**src/rtl/clock_ctrl_pkg.sv**
```systemverilog
// ---------------------------------------------------------------------------
// clock_ctrl_pkg
//   Shared types and constants for the HH:MM:SS time-of-day controller.
//   - state_e : set-mode FSM encoding; edit_sel carries the low SEL_W bits
//               of this encoding straight to the display.
//   - SS_W/MM_W/HH_W : binary field widths.
//   - SEC_MAX/MIN_MAX : last legal value of the seconds/minutes fields.
//   - SEL_W : edit_sel width (3 when CLOCK_CTRL_ALARM_EN is defined, else 2).
//   Configuration macro: CLOCK_CTRL_ALARM_EN
// ---------------------------------------------------------------------------
package clock_ctrl_pkg;

    typedef enum logic [2:0] {
        RUN    = 3'd0,
        SET_HH = 3'd1,
        SET_MM = 3'd2,
        SET_SS = 3'd3,
        SET_AH = 3'd4,
        SET_AM = 3'd5
    } state_e;

    localparam int SS_W = 7;
    localparam int MM_W = 6;
    localparam int HH_W = 5;

    localparam logic [SS_W-1:0] SEC_MAX = 7'd59;
    localparam logic [MM_W-1:0] MIN_MAX = 6'd59;

`ifdef CLOCK_CTRL_ALARM_EN
    localparam int SEL_W = 3;
`else
    localparam int SEL_W = 2;
`endif

endpackage

```
**src/rtl/tick_prescaler.sv**
```systemverilog
// ---------------------------------------------------------------------------
// tick_prescaler
//   Divides clk down to a one-cycle tick every TICK_DIV cycles while run=1.
//   While run=0 the count is held at 0, so the first tick after run rises
//   arrives exactly TICK_DIV cycles later.
//   Ports:
//     clk   in  system clock, rising edge
//     rst_n in  asynchronous active-low reset (count -> 0)
//     run   in  enable counting; 0 forces the count to 0
//     tick  out combinational, high in the last cycle of each period
// ---------------------------------------------------------------------------
module tick_prescaler #(
    parameter int TICK_DIV = 50_000_000
) (
    input  logic clk,
    input  logic rst_n,
    input  logic run,
    output logic tick
);

    localparam int CNT_W = (TICK_DIV > 2) ? $clog2(TICK_DIV) : 1;
    localparam logic [CNT_W-1:0] CNT_LAST = CNT_W'(TICK_DIV - 1);

    logic [CNT_W-1:0] cnt_q;

    assign tick = run && (cnt_q == CNT_LAST);

    always_ff @(posedge clk or negedge rst_n) begin
        if (!rst_n) begin
            cnt_q <= '0;
        end else if (!run || (cnt_q == CNT_LAST)) begin
            cnt_q <= '0;
        end else begin
            cnt_q <= cnt_q + CNT_W'(1);
        end
    end

endmodule

```
**src/rtl/clock_time_controller.sv**
```systemverilog
// ---------------------------------------------------------------------------
// clock_time_controller
//   Time-of-day sequencer: advances binary ss/mm/hh once per second in RUN
//   and runs a button-driven set-mode FSM for editing each field.
//   Ports:
//     clk       in   system clock, rising edge
//     rst_n     in   asynchronous active-low reset
//     mode_btn  in   1-cycle pulse, step to the next edit mode (wins over inc)
//     inc_btn   in   1-cycle pulse, increment the selected field (SET only)
//     ss/mm/hh  out  binary time fields
//     edit_sel  out  current FSM state encoding (0=run, 1=hh, 2=mm, 3=ss,
//                    4=alarm hh, 5=alarm mm)
//     sec_tick  out  registered pulse in the cycle ss has just advanced
//     alarm_arm in   (alarm build) level, enables alarm_out
//     alarm_out out  (alarm build) high for the whole matching minute in RUN
//   Configuration macro: CLOCK_CTRL_ALARM_EN adds the alarm fields, two extra
//   FSM states, and the alarm ports.
// ---------------------------------------------------------------------------
module clock_time_controller
    import clock_ctrl_pkg::*;
#(
    parameter int TICK_DIV = 50_000_000,
    parameter int HOUR_MAX = 24
) (
    input  logic             clk,
    input  logic             rst_n,
    input  logic             mode_btn,
    input  logic             inc_btn,
`ifdef CLOCK_CTRL_ALARM_EN
    input  logic             alarm_arm,
    output logic             alarm_out,
`endif
    output logic [SS_W-1:0]  ss,
    output logic [MM_W-1:0]  mm,
    output logic [HH_W-1:0]  hh,
    output logic [SEL_W-1:0] edit_sel,
    output logic             sec_tick
);

    localparam logic [HH_W-1:0] HOUR_LAST = HH_W'(HOUR_MAX - 1);

    state_e          state_q, state_d;
    logic [SS_W-1:0] ss_q, ss_d, ss_inc;
    logic [MM_W-1:0] mm_q, mm_d, mm_inc;
    logic [HH_W-1:0] hh_q, hh_d, hh_inc;
    logic            sec_tick_q, sec_tick_d;
    logic            tick;

`ifdef CLOCK_CTRL_ALARM_EN
    logic [HH_W-1:0] alarm_hh_q, alarm_hh_d, alarm_hh_inc;
    logic [MM_W-1:0] alarm_mm_q, alarm_mm_d, alarm_mm_inc;
`endif

    // Prescaler only runs in RUN; entering RUN from a SET state therefore
    // always starts a fresh full second.
    tick_prescaler #(
        .TICK_DIV (TICK_DIV)
    ) u_tick_prescaler (
        .clk   (clk),
        .rst_n (rst_n),
        .run   (state_q == RUN),
        .tick  (tick)
    );

    // Wrapping increments shared by the RUN carry chain and the SET editors.
    assign ss_inc = (ss_q == SEC_MAX)   ? '0 : ss_q + SS_W'(1);
    assign mm_inc = (mm_q == MIN_MAX)   ? '0 : mm_q + MM_W'(1);
    assign hh_inc = (hh_q == HOUR_LAST) ? '0 : hh_q + HH_W'(1);

`ifdef CLOCK_CTRL_ALARM_EN
    assign alarm_hh_inc = (alarm_hh_q == HOUR_LAST) ? '0 : alarm_hh_q + HH_W'(1);
    assign alarm_mm_inc = (alarm_mm_q == MIN_MAX)   ? '0 : alarm_mm_q + MM_W'(1);
`endif

    // Next-state and field updates. tick is only ever high in RUN, so the
    // time advance and a simultaneous mode step can both take effect.
    always_comb begin
        state_d    = state_q;
        ss_d       = ss_q;
        mm_d       = mm_q;
        hh_d       = hh_q;
        sec_tick_d = 1'b0;
`ifdef CLOCK_CTRL_ALARM_EN
        alarm_hh_d = alarm_hh_q;
        alarm_mm_d = alarm_mm_q;
`endif

        if (tick) begin
            sec_tick_d = 1'b1;
            ss_d       = ss_inc;
            if (ss_q == SEC_MAX) begin
                mm_d = mm_inc;
                if (mm_q == MIN_MAX) begin
                    hh_d = hh_inc;
                end
            end
        end

        if (mode_btn) begin
            case (state_q)
                RUN:     state_d = SET_HH;
                SET_HH:  state_d = SET_MM;
                SET_MM:  state_d = SET_SS;
`ifdef CLOCK_CTRL_ALARM_EN
                SET_SS:  state_d = SET_AH;
`else
                SET_SS:  state_d = RUN;
`endif
                SET_AH:  state_d = SET_AM;
                SET_AM:  state_d = RUN;
                default: state_d = RUN;
            endcase
        end else if (inc_btn) begin
            // Editing touches one field only: no carries.
            case (state_q)
                SET_HH:  hh_d = hh_inc;
                SET_MM:  mm_d = mm_inc;
                SET_SS:  ss_d = ss_inc;
`ifdef CLOCK_CTRL_ALARM_EN
                SET_AH:  alarm_hh_d = alarm_hh_inc;
                SET_AM:  alarm_mm_d = alarm_mm_inc;
`endif
                default: ;
            endcase
        end
    end

    always_ff @(posedge clk or negedge rst_n) begin
        if (!rst_n) begin
            state_q    <= RUN;
            ss_q       <= '0;
            mm_q       <= '0;
            hh_q       <= '0;
            sec_tick_q <= 1'b0;
        end else begin
            state_q    <= state_d;
            ss_q       <= ss_d;
            mm_q       <= mm_d;
            hh_q       <= hh_d;
            sec_tick_q <= sec_tick_d;
        end
    end

`ifdef CLOCK_CTRL_ALARM_EN
    always_ff @(posedge clk or negedge rst_n) begin
        if (!rst_n) begin
            alarm_hh_q <= '0;
            alarm_mm_q <= '0;
        end else begin
            alarm_hh_q <= alarm_hh_d;
            alarm_mm_q <= alarm_mm_d;
        end
    end

    assign alarm_out = alarm_arm && (state_q == RUN) &&
                       (hh_q == alarm_hh_q) && (mm_q == alarm_mm_q);
`endif

    assign ss       = ss_q;
    assign mm       = mm_q;
    assign hh       = hh_q;
    assign edit_sel = state_q[SEL_W-1:0];
    assign sec_tick = sec_tick_q;

endmodule

```
**config.mk**
```make
export PLATFORM = asap7
export DESIGN_NAME = clock_time_controller
export DESIGN_NICKNAME = d
export VERILOG_FILES = /design/src/rtl/clock_ctrl_pkg.sv /design/src/rtl/tick_prescaler.sv /design/src/rtl/clock_time_controller.sv
export SDC_FILE = /design/constraint.sdc
export NUM_CORES = 1
export LEC_CHECK = 0
export BUFFER_PORTS_ARGS = -buffer_cell BUFx2_ASAP7_75t_R
export CAP_MARGIN = 20
export CORE_MARGIN = 1.2
export CORE_UTILIZATION = 60
export CORNER = WC
export CTS_BUF_LIST = BUFx4_ASAP7_75t_R BUFx8_ASAP7_75t_R
export DETAILED_ROUTE_END_ITERATION = 16
export HOLD_SLACK_MARGIN = 5.0
export PLACE_DENSITY = 0.79
export SETUP_SLACK_MARGIN = 40.0
export SLEW_MARGIN = 40
export SYNTH_ARGS = -nofsm -noshare
export SYNTH_HDL_FRONTEND = slang
export SYNTH_SLANG_ARGS = --single-unit
```
**constraint.sdc**
```tcl
# times in ps, capacitances in fF
create_clock -name clk -period 1060 [get_ports clk]
set_clock_uncertainty 20 [all_clocks]
set_input_delay 106 -clock clk [delete_from_list [all_inputs] [get_ports clk]]
set_output_delay 106 -clock clk [all_outputs]
set_load 1 [all_outputs]
```
==> results of run 1 <==
[power groups by stage]
stage | logic [uW] | registers (uW) | clock network, uW
CTS | 40.2 | 49.2 | 22.4
global placement | 39.3 | 50.1 | 0
floorplan | 30.4 | 48.8 | 0
detailed placement | 40.0 | 50.2 | 0
finish | 39.9 | 49.2 | 22.2
global route | 42.6 | 49.9 | 23.5
[sequential cells by signal, indices dropped and copies added, names as in the netlist]
signal,count
sec_tick,1
hh,5
state_q,3
u_tick_prescaler.cnt_q,26
ss,7
mm,6
[area by class of cell]
cell class                      instances  area, um^2  share of cell area, %
Inverter                               34        1.49                   3.45
Tie cell                               48        2.10                   4.87
Sequential cell                        48        18.2                   42.2
Multi-Input combinational cell        164        16.8                   38.9
Clock inverter                          3       0.277                  0.643
Tap cell                               56        1.63                   3.79
Timing Repair Buffer                   27        2.11                   4.91
Clock buffer                            5       0.510                   1.18
[worst max-delay path, stage by stage (launching register included)]
cell and delay, ps:
DFFASRHQNx1 126, OR5x1 119, OR4x1 91, OR3x1 75
OR3x1 59, XOR2x2 53, AND2x2 27
[per-stage QoR]
stage          std cells  power (uW)  hold slack (ps)
2_1_floorplan        304        79.1             57.8
3_3_place_gp         375        89.4             63.4
3_5_place_dp         377        90.3             65.6
4_1_cts              385         112             13.4
5_1_grt              385         116             11.4
6_report             385         111             11.5
[synthesized netlist by cell type (all sizes together)]
| cell type | instances | area, um^2 |
|---|---|---|
| XOR2 | 6 | 0.962 |
| DFFASRHQN | 48 | 18.2 |
| OR3 | 16 | 1.41 |
| OAI21 | 11 | 1.28 |
| NAND2 | 14 | 1.22 |
| XNOR2 | 6 | 0.977 |
| INV | 34 | 1.49 |
| AO21 | 15 | 1.31 |
| OR4 | 5 | 0.510 |
| AND4 | 9 | 0.919 |
| OA211 | 4 | 0.467 |
| AOI21 | 2 | 0.233 |
| AND5 | 5 | 0.583 |
| AO31 | 1 | 0.233 |
| OA21 | 5 | 0.510 |
| AO22 | 1 | 0.131 |
| TIEHI | 1 | 0.0437 |
| BUF | 10 | 0.816 |
| OR5 | 2 | 0.233 |
| OR2 | 8 | 0.700 |
| AND2 | 10 | 0.933 |
| AND3 | 29 | 2.54 |
| NOR2 | 11 | 0.962 |
| OAI22 | 1 | 0.146 |
| NOR3 | 3 | 0.481 |
[kinds of logic (layout without fill, tap and decap cells)]
logic type                count (synthesis)  after routing  synth area share, %
buffers and inverters                    44             69                 6.18
and+or+nand+nor                         112            112                 28.1
AOI/OAI and AO/OA                        40             40                 11.6
DFF                                      48             48                 48.8
xor gates and xnor gates                 12             12                 5.20
other                                     1             48                0.117
[per-layer routing]
layer  up-vias  part of all wire [%]
M1         961                     -
M2        1381                    40
M3         114                    52
M4          22                   5.5
M5           0                   2.6
M6           0                     0
M7           -                     0
[how the worst min path moves through the flow]
stage	slack, ps	start	end
2_1_floorplan	58	rst_n	hh[0]
5_1_grt	11	rst_n	u_tick_prescaler.cnt_q[14]
3_3_place_gp	63	ss[5]	ss[5]
3_5_place_dp	66	ss[5]	ss[5]
6_report	12	rst_n	u_tick_prescaler.cnt_q[14]
4_1_cts	13	rst_n	u_tick_prescaler.cnt_q[14]
[cell usage in the layout, fill, tap and decap left out, types with 3 or more instances in the layout]
| cell | instances |
|---|---|
| OR4x1 | 5 |
| OR2x2 | 8 |
| AND2x2 | 9 |
| BUFx2 | 25 |
| INVx1 | 34 |
| NOR3x1 | 3 |
| XOR2x2 | 6 |
| OR3x1 | 15 |
| DFFASRHQNx1 | 48 |
| OA211x2 | 4 |
| NOR2x1 | 11 |
| BUFx4 | 5 |
| AND3x1 | 29 |
| NAND2x1 | 14 |
| AO21x1 | 15 |
| XNOR2x2 | 5 |
| AND4x1 | 9 |
| OAI21x1 | 11 |
| OA21x2 | 5 |
| AND5x1 | 5 |
| TIEHIx1 | 48 |
==> metrics.md, run 1 <==
| Metric | Value |
|---|---|
| Worst Tran Pin Value | `roughly 140 ps` |
| Post-Route WL | `585 um` |
| M2 Use GR | `16.0%` |
| Max_cap viols | `0` |
| DRC violations left | `0` |
| Slew HR | `57.4%` |
| Routed wire length on M4 | `32 um` |
| Number of global-route vias before repair | `2255` |
| Crit share post-route | `56.5%` |
| TNS Setup | `0 ps` |
| CP Launch Point | `u_tick_prescaler.cnt_q[0]` |
| Die area | `106 um^2` |
| Register share of total power | `between 40 and 50%` |
| Worst setup SP type | `flip-flop` |
| Reg2Reg Capture Point | `u_tick_prescaler.cnt_q[24]` |
| LEAKAGE | `0.405 uW` |
| Total number of vias | `2478` |
| Die W | `between 10 and 15 um` |
| Worst min path class | `in -> async` |
| Largest net degree at the start of global routing | `21` |
| TritonCTS clock tree | `built` |
| Synth Register Bits | `48` |
| Pins over their slew limit | `0` |
| Sw Ratio | `38.6%` |
| Reg2Reg Depth | `6` |
| DRT Pass-1 Iters | `4` |
| Setup WS pre-CTS | `473 ps` |
| Starting DRT DRC Count | `77` |
| Final min period | `599 ps` |
| Critical Path AT | `between 600 and 700 ps` |
| Synth warn | `1` |
| Cts bufs inserted | `5` |
| # hold bufs at CTS | `0` |
| Antenna diode count | `0` |
| Row Count | `28` |
| DR WL M3 | `302 um` |
| Worst Path Required | `1097 ps` |
| Sequential-to-total area share from yosys stat | `between 40% and 50%` |
| RePlAce Congestion | `0.577` |
| Syn Std Cell Area | `37.3 um^2` |
| Post-synthesis cell type count | `30` |
| Die span in y | `10.3 um` |
| Max Freq | `about 1700 MHz` |
| Post_cts resized | `0` |
| Unrepaired setup endpoints after global routing | `no` |
| Synth Area per Inst | `around 0.15 um^2` |
| Setup-failing EPs final | `0` |
| Post-DP HPWL | `455 um` |
| Routed len/inst | `1.52 um` |
| Synthesized instance count | `257` |
| Status | `finished clean` |
| CP Capture Point | `u_tick_prescaler.cnt_q[24]` |
| Critical path peak fanout | `7` |
| First-pass GRT wire length | `a little over 1000 um` |
| Post-route ant nets | `0` |
| PD cells | `around 2600 nW/um^2` |
| Peak VDD IR | `0.000748 V` |
| Worst reg-to-reg setup slack | `~460 ps` |
| Clk root buf | `BUFx4` |
| Layout fillers | `330` |
| Combinational group share of total power | `35.8%` |
| Net load switching power | `43.0 uW` |
| Crit. End Element | `flip-flop` |
| GR Util M4 | `roughly 1.7%` |
| Final WS setup | `461 ps` |
| Worst setup path class | `reg -> reg` |
| GR Util M3 | `around 14%` |
| Internal power | `68.0 uW` |
| Overall fraction of global-route tracks in use | `6.97%` |
| Post-CTS setup buffers | `0` |
| WL M2 | `approximately 240 um` |
| CORE AREA | `59.2 um^2` |
| IO buf count | `24` |
| Clock Sinks | `48` |
| Area grow syn2layout | `15.5%` |
| GRT Max-Usage Layer | `M2` |
| Nets | `332` |
| Vias per inst | `6.44` |
| Later-pin clock latency in the skew report | `85 ps` |
| Final core occ | `72.8%` |
| R2r startpoint | `u_tick_prescaler.cnt_q[0]` |
| Clock Pin Slew Worst Setup and Hold Paths | `45 ps` |
| Fin. Hold Viols | `0` |
| Dpl cell area | `about 42 um^2` |
| Clock Path Buffers | `2` |
| Final Instance Area | `43.1 um^2` |
| IO Count | `25` |
| Fraction of final layout cells sized beyond drive strength 1 | `22.8%` |
| Clock Power Share | `between 10% and 20%` |
| Initial core utilization | `63.0%` |
| CTS H-tree lvls | `2` |
| Total global routing overflow | `0` |
No activity file was read; power rests on OpenSTA's default activity.
==> run 2, diff against run 1 <==
==> constraint.sdc (replaced) <==
# times in ps, capacitances in fF
create_clock -name clk -period 564 [get_ports clk]
set_clock_uncertainty 20 [all_clocks]
set_input_delay 56.4 -clock clk [delete_from_list [all_inputs] [get_ports clk]]
set_output_delay 56.4 -clock clk [all_outputs]
set_load 1 [all_outputs]
==> run 2 against run 1 <==
  * Worst setup slack got worse by 410 ps
  * Design area increased by 2.8%
  * Highest routed layer unchanged
  * Worst hold slack about the same
  * Combinational power increased by 98%
  * Total power increased by 89%
==> metrics.md, run 2 (synthesized netlist as in run 1, its figures left out) <==
| Metric | Value |
|---|---|
| Total number of vias | `2622 (was 2478)` |
| Clock Path Buffers | `2 (unchanged)` |
| Critical-path top delay cell | `DFFASRHQNx1 (unchanged)` |
| LEAKAGE | `0.426 uW (was 0.405 uW)` |
| Nets | `347 (was 332)` |
| Fin. Hold Viols | `0 (unchanged)` |
| Clock Sinks | `48 (unchanged)` |
| Antenna diode count | `0 (unchanged)` |
| Cts bufs inserted | `5 (unchanged)` |
| CP top delay family | `simple AND/OR/NAND/NOR gates (unchanged)` |
| Peak VDD IR | `0.00135 V (was 0.000748 V)` |
| DRT Pass-1 Iters | `2 (was 4)` |
| Layout fillers | `325 (was 330)` |
| Max incr delay on CP | `99 ps (was 126 ps)` |
| Post-route ant nets | `0 (unchanged)` |
| Hold depth | `3` |
| Worst path bufs/invs | `1 (was 0)` |
| Die W | `10.3 um (unchanged)` |
| Die span in y | `10.3 um (unchanged)` |
| TNS Setup | `0 ps (unchanged)` |
| Placed instance count | `383 (was 377)` |
| CP Cell Sequence | `OR5x1 -> BUFx2 -> NOR3x1 -> AND4x2 -> AO31x2 -> AND3x2 -> XNOR2x2 (was OR5x1 -> OR4x1 -> OR3x1 -> OR3x1 -> XOR2x2 -> AND2x2)` |
| DRC violations left | `0 (unchanged)` |
| Largest net degree at the start of global routing | `36 (was 21)` |
| Status | `finished clean (unchanged)` |
| RePlAce Congestion | `0.588 (was 0.577)` |
| Non-Filler Instances | `400 (was 385)` |
| Most frequent cells in the layout | `DFFASRHQNx1, TIEHIx1, BUFx2 (was DFFASRHQNx1, TIEHIx1, INVx1)` |
| FF/Latch Area | `18.2 um^2 (unchanged)` |
| Vias per inst | `6.56 (was 6.44)` |
| Max Freq | `1930 MHz (was 1670 MHz)` |
| Slew HR | `51.0% (was 57.4%)` |
| First-pass GRT wire length | `1060 um (was 1010 um)` |
| CORE AREA | `59.2 um^2 (unchanged)` |
| Clock Pin Slew Worst Setup and Hold Paths | `40 ps (was 45 ps)` |
| Crit. End Element | `flip-flop (unchanged)` |
| Post-DP HPWL | `461 um (was 455 um)` |
| Final min period | `517 ps (was 599 ps)` |
| Setup-failing EPs final | `0 (unchanged)` |
| Worst reg-to-reg setup slack | `47 ps (was 461 ps)` |
| Row Count | `28 (unchanged)` |
| Multi-input gate area | `17.0 um^2 (was 16.8 um^2)` |
| Overall fraction of global-route tracks in use | `7.35% (was 6.97%)` |
| CTS H-tree lvls | `2 (unchanged)` |
| Fraction of final layout cells sized beyond drive strength 1 | `27.0% (was 22.8%)` |
| Worst min path class | `in -> reg (was in -> async)` |
| TritonCTS clock tree | `built (unchanged)` |
| Worst Tran Pin Value | `157 ps (was 136 ps)` |
| Crit share post-route | `91.7% (was 56.5%)` |
| Later-pin clock latency in the skew report | `83 ps (was 85 ps)` |
| Max_cap viols | `0 (unchanged)` |
| Dpl cell area | `42.6 um^2 (was 42.3 um^2)` |
| Pins over their slew limit | `0 (unchanged)` |
| Initial core utilization | `63.0% (unchanged)` |
| Post-Route WL | `629 um (was 585 um)` |
| Clk root buf | `BUFx4 (unchanged)` |
| Starting DRT DRC Count | `59 (was 77)` |
| Critical Path Stages | `7 (was 6)` |
| Die area | `106 um^2 (unchanged)` |
| Critical Path AT | `553 ps (was 637 ps)` |
| Pwr Total | `211 uW (was 111 uW)` |
| IO Count | `25 (unchanged)` |
| Area grow syn2layout | `18.7% (was 15.5%)` |
| Unrepaired setup endpoints after global routing | `yes (was no)` |
| Max reg flops | `26 (unchanged)` |
| Final Instance Area | `44.3 um^2 (was 43.1 um^2)` |
| PD cells | `4760 nW/um^2 (was 2590 nW/um^2)` |
| Reg2Reg Depth | `7 (was 6)` |
| Worst setup path class | `reg -> reg (unchanged)` |
| Critical path peak fanout | `6 (was 7)` |
| Worst Path Required | `600 ps (was 1097 ps)` |
| IO buf count | `24 (unchanged)` |
| Total global routing overflow | `0 (unchanged)` |
| Routed len/inst | `1.57 um (was 1.52 um)` |
| Worst setup SP type | `flip-flop (unchanged)` |
| Number of global-route vias before repair | `2368 (was 2255)` |
| Reg with most FFs | `u_tick_prescaler.cnt_q (unchanged)` |
run 2: cell types whose count changed in the layout (fill, tap and decap cells not counted), sizes merged:
cell / before / now
INV: 37 / 36
BUF: 32 / 48
run 2: path summary, 6_finish.rpt:
kind | start | to
setup / recovery | u_tick_prescaler.cnt_q[4] | hh[2]
hold / removal | mode_btn | state_q[1]
setup reg to reg | u_tick_prescaler.cnt_q[4] | hh[2]
hold reg to reg | ss[5] | ss[5]
max in group asynchronous | rst_n | ss[1]
min in group asynchronous | rst_n | u_tick_prescaler.cnt_q[8]
run 2: area by class of cell:
class                   count  area share [%]
flip-flops and latches     48            41.1
clock inverters             2           0.296
well taps                  56            3.69
multi-input cells         164            38.4
clock buffers               6            1.38
tie cells                  48            4.74
inverters                  34            3.36
repair buffers             42            6.98
run 2: metal layers:
| metal | vias to the layer above | track usage (%) | routed length, um |
|---|---|---|---|
| M7 | - | 0 | 0 |
| M6 | 0 | 0 | 0 |
| M5 | 0 | 1.66 | 14 |
| M4 | 18 | 1.97 | 51 |
| M3 | 136 | 15.1 | 324 |
| M2 | 1477 | 17.0 | 239 |
| M1 | 991 | - | - |
run 2: metrics by stage:
step / hold slack (ps) / worst slack (ps) / util, %
floorplan: 8.15 / 4.11 / -
global placement: 61.1 / 44.7 / 71.9
detailed placement: 62.5 / 37.1 / 71.9
CTS: 7.94 / 36.5 / 73.9
global route: 7.95 / 37.5 / 74.8
finish: 11.6 / 46.9 / 74.8
run 2: worst reg2reg max path: stages (launching register included):
cell and delay [ps]:
DFFASRHQNx1 99, OR5x1 84, BUFx2 49, NOR3x1 34
AND4x2 68, AO31x2 43, AND3x2 54, XNOR2x2 39
run 2: report_power, final:
part           switching, uW  internal (uW)
Clock                   24.2           16.0
Sequential              14.7           76.7
Combinational           40.4           38.3
run 2: repair_timing:
item	4_1_cts	5_1_grt
hold buffers	3	0
setup endpoints to repair	3	17
cloned	0	0
pin swaps	1	3
resized for setup	0	4
setup buffers	3	3
hold endpoints to repair	35	0
==> run 3, diff against run 2 <==
--- a/config.mk
+++ b/config.mk
@@ -5,6 +5,7 @@
 export SDC_FILE = /design/constraint.sdc
 export NUM_CORES = 1
 export LEC_CHECK = 0
+export ABC_AREA = 1
 export BUFFER_PORTS_ARGS = -buffer_cell BUFx2_ASAP7_75t_R
 export CAP_MARGIN = 20
 export CORE_MARGIN = 1.2
@@ -13,7 +14,7 @@
 export CTS_BUF_LIST = BUFx4_ASAP7_75t_R BUFx8_ASAP7_75t_R
 export DETAILED_ROUTE_END_ITERATION = 16
 export HOLD_SLACK_MARGIN = 5.0
-export PLACE_DENSITY = 0.79
+export PLACE_DENSITY = 0.78
 export SETUP_SLACK_MARGIN = 40.0
 export SLEW_MARGIN = 40
 export SYNTH_ARGS = -nofsm -noshare
==> run 3 against run 2 <==
  * Global-route usage shrank 0.18 points
  * Via count rose by 2.4%
  * Core utilization is 2.3 points lower
  * Area after synthesis up 14%
  * Maximum frequency is 3.0% higher
  * Critical endpoint is now ss[0]
  * Largest power group is now combinational logic
==> metrics.md, run 3 <==
| Metric | Value |
|---|---|
| DRC violations left | `0 (unchanged)` |
| Post-DP HPWL | `521 um (was 461 um)` |
| Crit. End Element | `flip-flop (unchanged)` |
| Worst setup path class | `reg -> reg (unchanged)` |
| Synthesized instance count | `316 (was 257)` |
| Fraction of final layout cells sized beyond drive strength 1 | `24.9% (was 27.0%)` |
| R2r startpoint | `u_tick_prescaler.cnt_q[2] (was u_tick_prescaler.cnt_q[4])` |
| Clk root buf | `BUFx4 (unchanged)` |
| Clock Sinks | `48 (unchanged)` |
| Die area | `117 um^2 (was 106 um^2)` |
| WL M2 | `262 um (was 239 um)` |
| RePlAce Congestion | `0.521 (was 0.588)` |
| Worst Tran Pin Value | `169 ps (was 157 ps)` |
| Vias per inst | `5.86 (was 6.56)` |
| Final Instance Area | `49.1 um^2 (was 44.3 um^2)` |
| Most common cell in the netlist | `INVx1 (was DFFASRHQNx1)` |
| TNS Setup | `0 ps (unchanged)` |
| Pwr Total | `258 uW (was 211 uW)` |
| Synth Area per Inst | `0.135 um^2 (was 0.145 um^2)` |
| IO buf count | `24 (unchanged)` |
| Sw Ratio | `39.6% (was 37.6%)` |
| Crit share post-route | `89.0% (was 91.7%)` |
| CORE AREA | `67.8 um^2 (was 59.2 um^2)` |
| Max reg flops | `26 (unchanged)` |
| Total number of vias | `2684 (was 2622)` |
| Number of global-route vias before repair | `2576 (was 2368)` |
| CP Capture Point | `ss[0] (was hh[2])` |
| Post-CTS setup buffers | `0 (was 3)` |
| Final core occ | `72.5% (was 74.8%)` |
| Reg with most FFs | `u_tick_prescaler.cnt_q (unchanged)` |
| Fin. Hold Viols | `0 (unchanged)` |
| Final WS setup | `62.2 ps (was 46.9 ps)` |
| Synth Register Bits | `48 (unchanged)` |
| Area grow syn2layout | `15.1% (was 18.7%)` |
| Clock Path Buffers | `2 (unchanged)` |
| Later-pin clock latency in the skew report | `82 ps (was 83 ps)` |
| Cts bufs inserted | `5 (unchanged)` |
| TritonCTS clock tree | `built (unchanged)` |
| LEAKAGE | `0.451 uW (was 0.426 uW)` |
| Post-Route WL | `662 um (was 629 um)` |
| Peak VDD IR | `0.00162 V (was 0.00135 V)` |
| Reg2Reg Capture Point | `ss[0] (was hh[2])` |
| Reg2Reg Depth | `9 (was 7)` |
| Starting DRT DRC Count | `39 (was 59)` |
| Synth area leader | `DFFASRHQNx1 (unchanged)` |
| Critical path peak fanout | `9 (was 6)` |
| Post_cts resized | `0 (unchanged)` |
| CTS H-tree lvls | `2 (unchanged)` |
| Commonest register cell after synthesis | `DFFASRHQNx1 (unchanged)` |
| Total global routing overflow | `0 (unchanged)` |
| Net load switching power | `102 uW (was 79.2 uW)` |
| DR WL M3 | `343 um (was 324 um)` |
| Sequential-to-total area share from yosys stat | `42.6% (was 48.8%)` |
| Largest net degree at the start of global routing | `35 (was 36)` |
| Setup-failing EPs final | `0 (unchanged)` |
| Max_cap viols | `0 (unchanged)` |
| Clock Power Share | `14.9% (was 19.1%)` |
| Routed len/inst | `1.45 um (was 1.57 um)` |
| Internal power | `156 uW (was 131 uW)` |
| Pins over their slew limit | `0 (unchanged)` |
| Max Freq | `1990 MHz (was 1930 MHz)` |
| Worst reg-to-reg setup slack | `62 ps (was 47 ps)` |
| Synth warn | `1 (unchanged)` |
| Slew HR | `47.1% (was 51.0%)` |
| Syn Std Cell Area | `42.7 um^2 (was 37.3 um^2)` |
| Worst min path class | `in -> async (was in -> reg)` |
| Critical Path AT | `538 ps (was 553 ps)` |
| Post-synth top cells | `INVx1, DFFASRHQNx1, NAND2x1 (was DFFASRHQNx1, INVx1, AND3x1)` |
| Synth top area share | `42.6% (was 48.8%)` |
| First-pass GRT wire length | `1140 um (was 1060 um)` |
| Dpl cell area | `48.2 um^2 (was 42.6 um^2)` |
| Die span in y | `10.8 um (was 10.3 um)` |
| Die W | `10.8 um (was 10.3 um)` |
| Ys async rst share | `100% (unchanged)` |
| Combinational group share of total power | `45.5% (was 37.5%)` |
| Row Count | `30 (was 28)` |
| Worst Path Required | `600 ps (about the same)` |
| Status | `finished clean (unchanged)` |
| PD cells | `5260 nW/um^2 (was 4760 nW/um^2)` |
| Post-synthesis cell type count | `33 (was 30)` |
| Overall fraction of global-route tracks in use | `7.17% (was 7.35%)` |
| Synth top area cells | `DFFASRHQNx1, NAND2x1, NOR2x1, AND3x1, INVx1 (was DFFASRHQNx1, AND3x1, INVx1, AO21x1, OR3x1)` |
| DRT Pass-1 Iters | `3 (was 2)` |
| Nets | `402 (was 347)` |
| Post-route ant nets | `0 (unchanged)` |
| Antenna diode count | `0 (unchanged)` |
| Register share of total power | `39.6% (was 43.4%)` |
| Final min period | `502 ps (was 517 ps)` |
| Unrepaired setup endpoints after global routing | `no (was yes)` |
| Setup WS pre-CTS | `68.6 ps (was 37.1 ps)` |
| IO Count | `25 (unchanged)` |
| Initial core utilization | `62.9% (was 63.0%)` |
| CP Launch Point | `u_tick_prescaler.cnt_q[2] (was u_tick_prescaler.cnt_q[4])` |
| Most frequent cells in the layout | `INVx1, DFFASRHQNx1, TIEHIx1 (was DFFASRHQNx1, TIEHIx1, BUFx2)` |
| Clock Pin Slew Worst Setup and Hold Paths | `39 ps (was 40 ps)` |
| Routed wire length on M4 | `40 um (was 51 um)` |
| Most common cell after layout, fill and taps aside | `INVx1` |
| Worst setup SP type | `flip-flop (unchanged)` |
run 3: logic make-up after synthesis:
group | share of synthesized area, %
compound gates | 9.70
simple gates | 36.8
xor+xnor | 3.42
flops | 42.6
other cells | 0.102
buf+inv | 7.31
run 3: area by class of cell:
class | instances | area (um^2)
multi-input cells | 204 | 21.3
tie cells | 48 | 2.10
well taps | 60 | 1.75
inverters | 58 | 2.67
clock inverters | 1 | 0.0583
clock buffers | 6 | 0.612
repair buffers | 33 | 2.43
fillers | 390 | 18.7
flip-flops and latches | 48 | 18.2
run 3: routing by layer:
layer	global-route usage, %	vias to the layer above	part of all wire [%]
M1	-	1090	-
M2	16.0	1467	40
M3	15.0	107	52
M4	1.86	20	6.0
M5	1.89	0	2.4
M6	0	0	0
M7	0	-	0
run 3: how the worst min path moves through the flow:
stage	startpoint	endpoint
final	rst_n	ss[2]
after global routing	rst_n	ss[2]
after CTS	rst_n	ss[2]
after detailed placement	mm[4]	mm[4]
after global placement	mm[4]	mm[4]
after floorplan	rst_n	hh[0]
run 3: metrics by stage:
| step | hold slack (ps) | std cells |
|---|---|---|
| floorplan | 8.15 | 363 |
| global placement | 64.5 | 448 |
| detailed placement | 65.2 | 448 |
| CTS | 6.89 | 458 |
| global route | 6.70 | 458 |
| finish | 7.69 | 458 |
run 3: timing repair:
item | 4_1_cts | 5_1_grt
setup endpoints to repair | 0 | 0
hold buffers | 3 | 0
endpoints found under the hold margin | 36 | 0
run 3: power by group through the flow:
stage,sequential (uW),clock [uW],combinational [uW]
2_1_floorplan,102,0,93.6
3_3_place_gp,104,0,116
3_5_place_dp,104,0,118
4_1_cts,102,39.0,118
5_1_grt,104,41.4,125
6_report,102,38.5,118
run 3: critical path, stage by stage, from the launching register on:
cell and delay (ps):
DFFASRHQNx1 122, NOR2x2 34, NAND2x2 26, NOR2x2 27, NAND2x2 19, NOR2x2 22, AO21x1 96, NAND2x2 45
NAND2x1 29, AND2x4 32
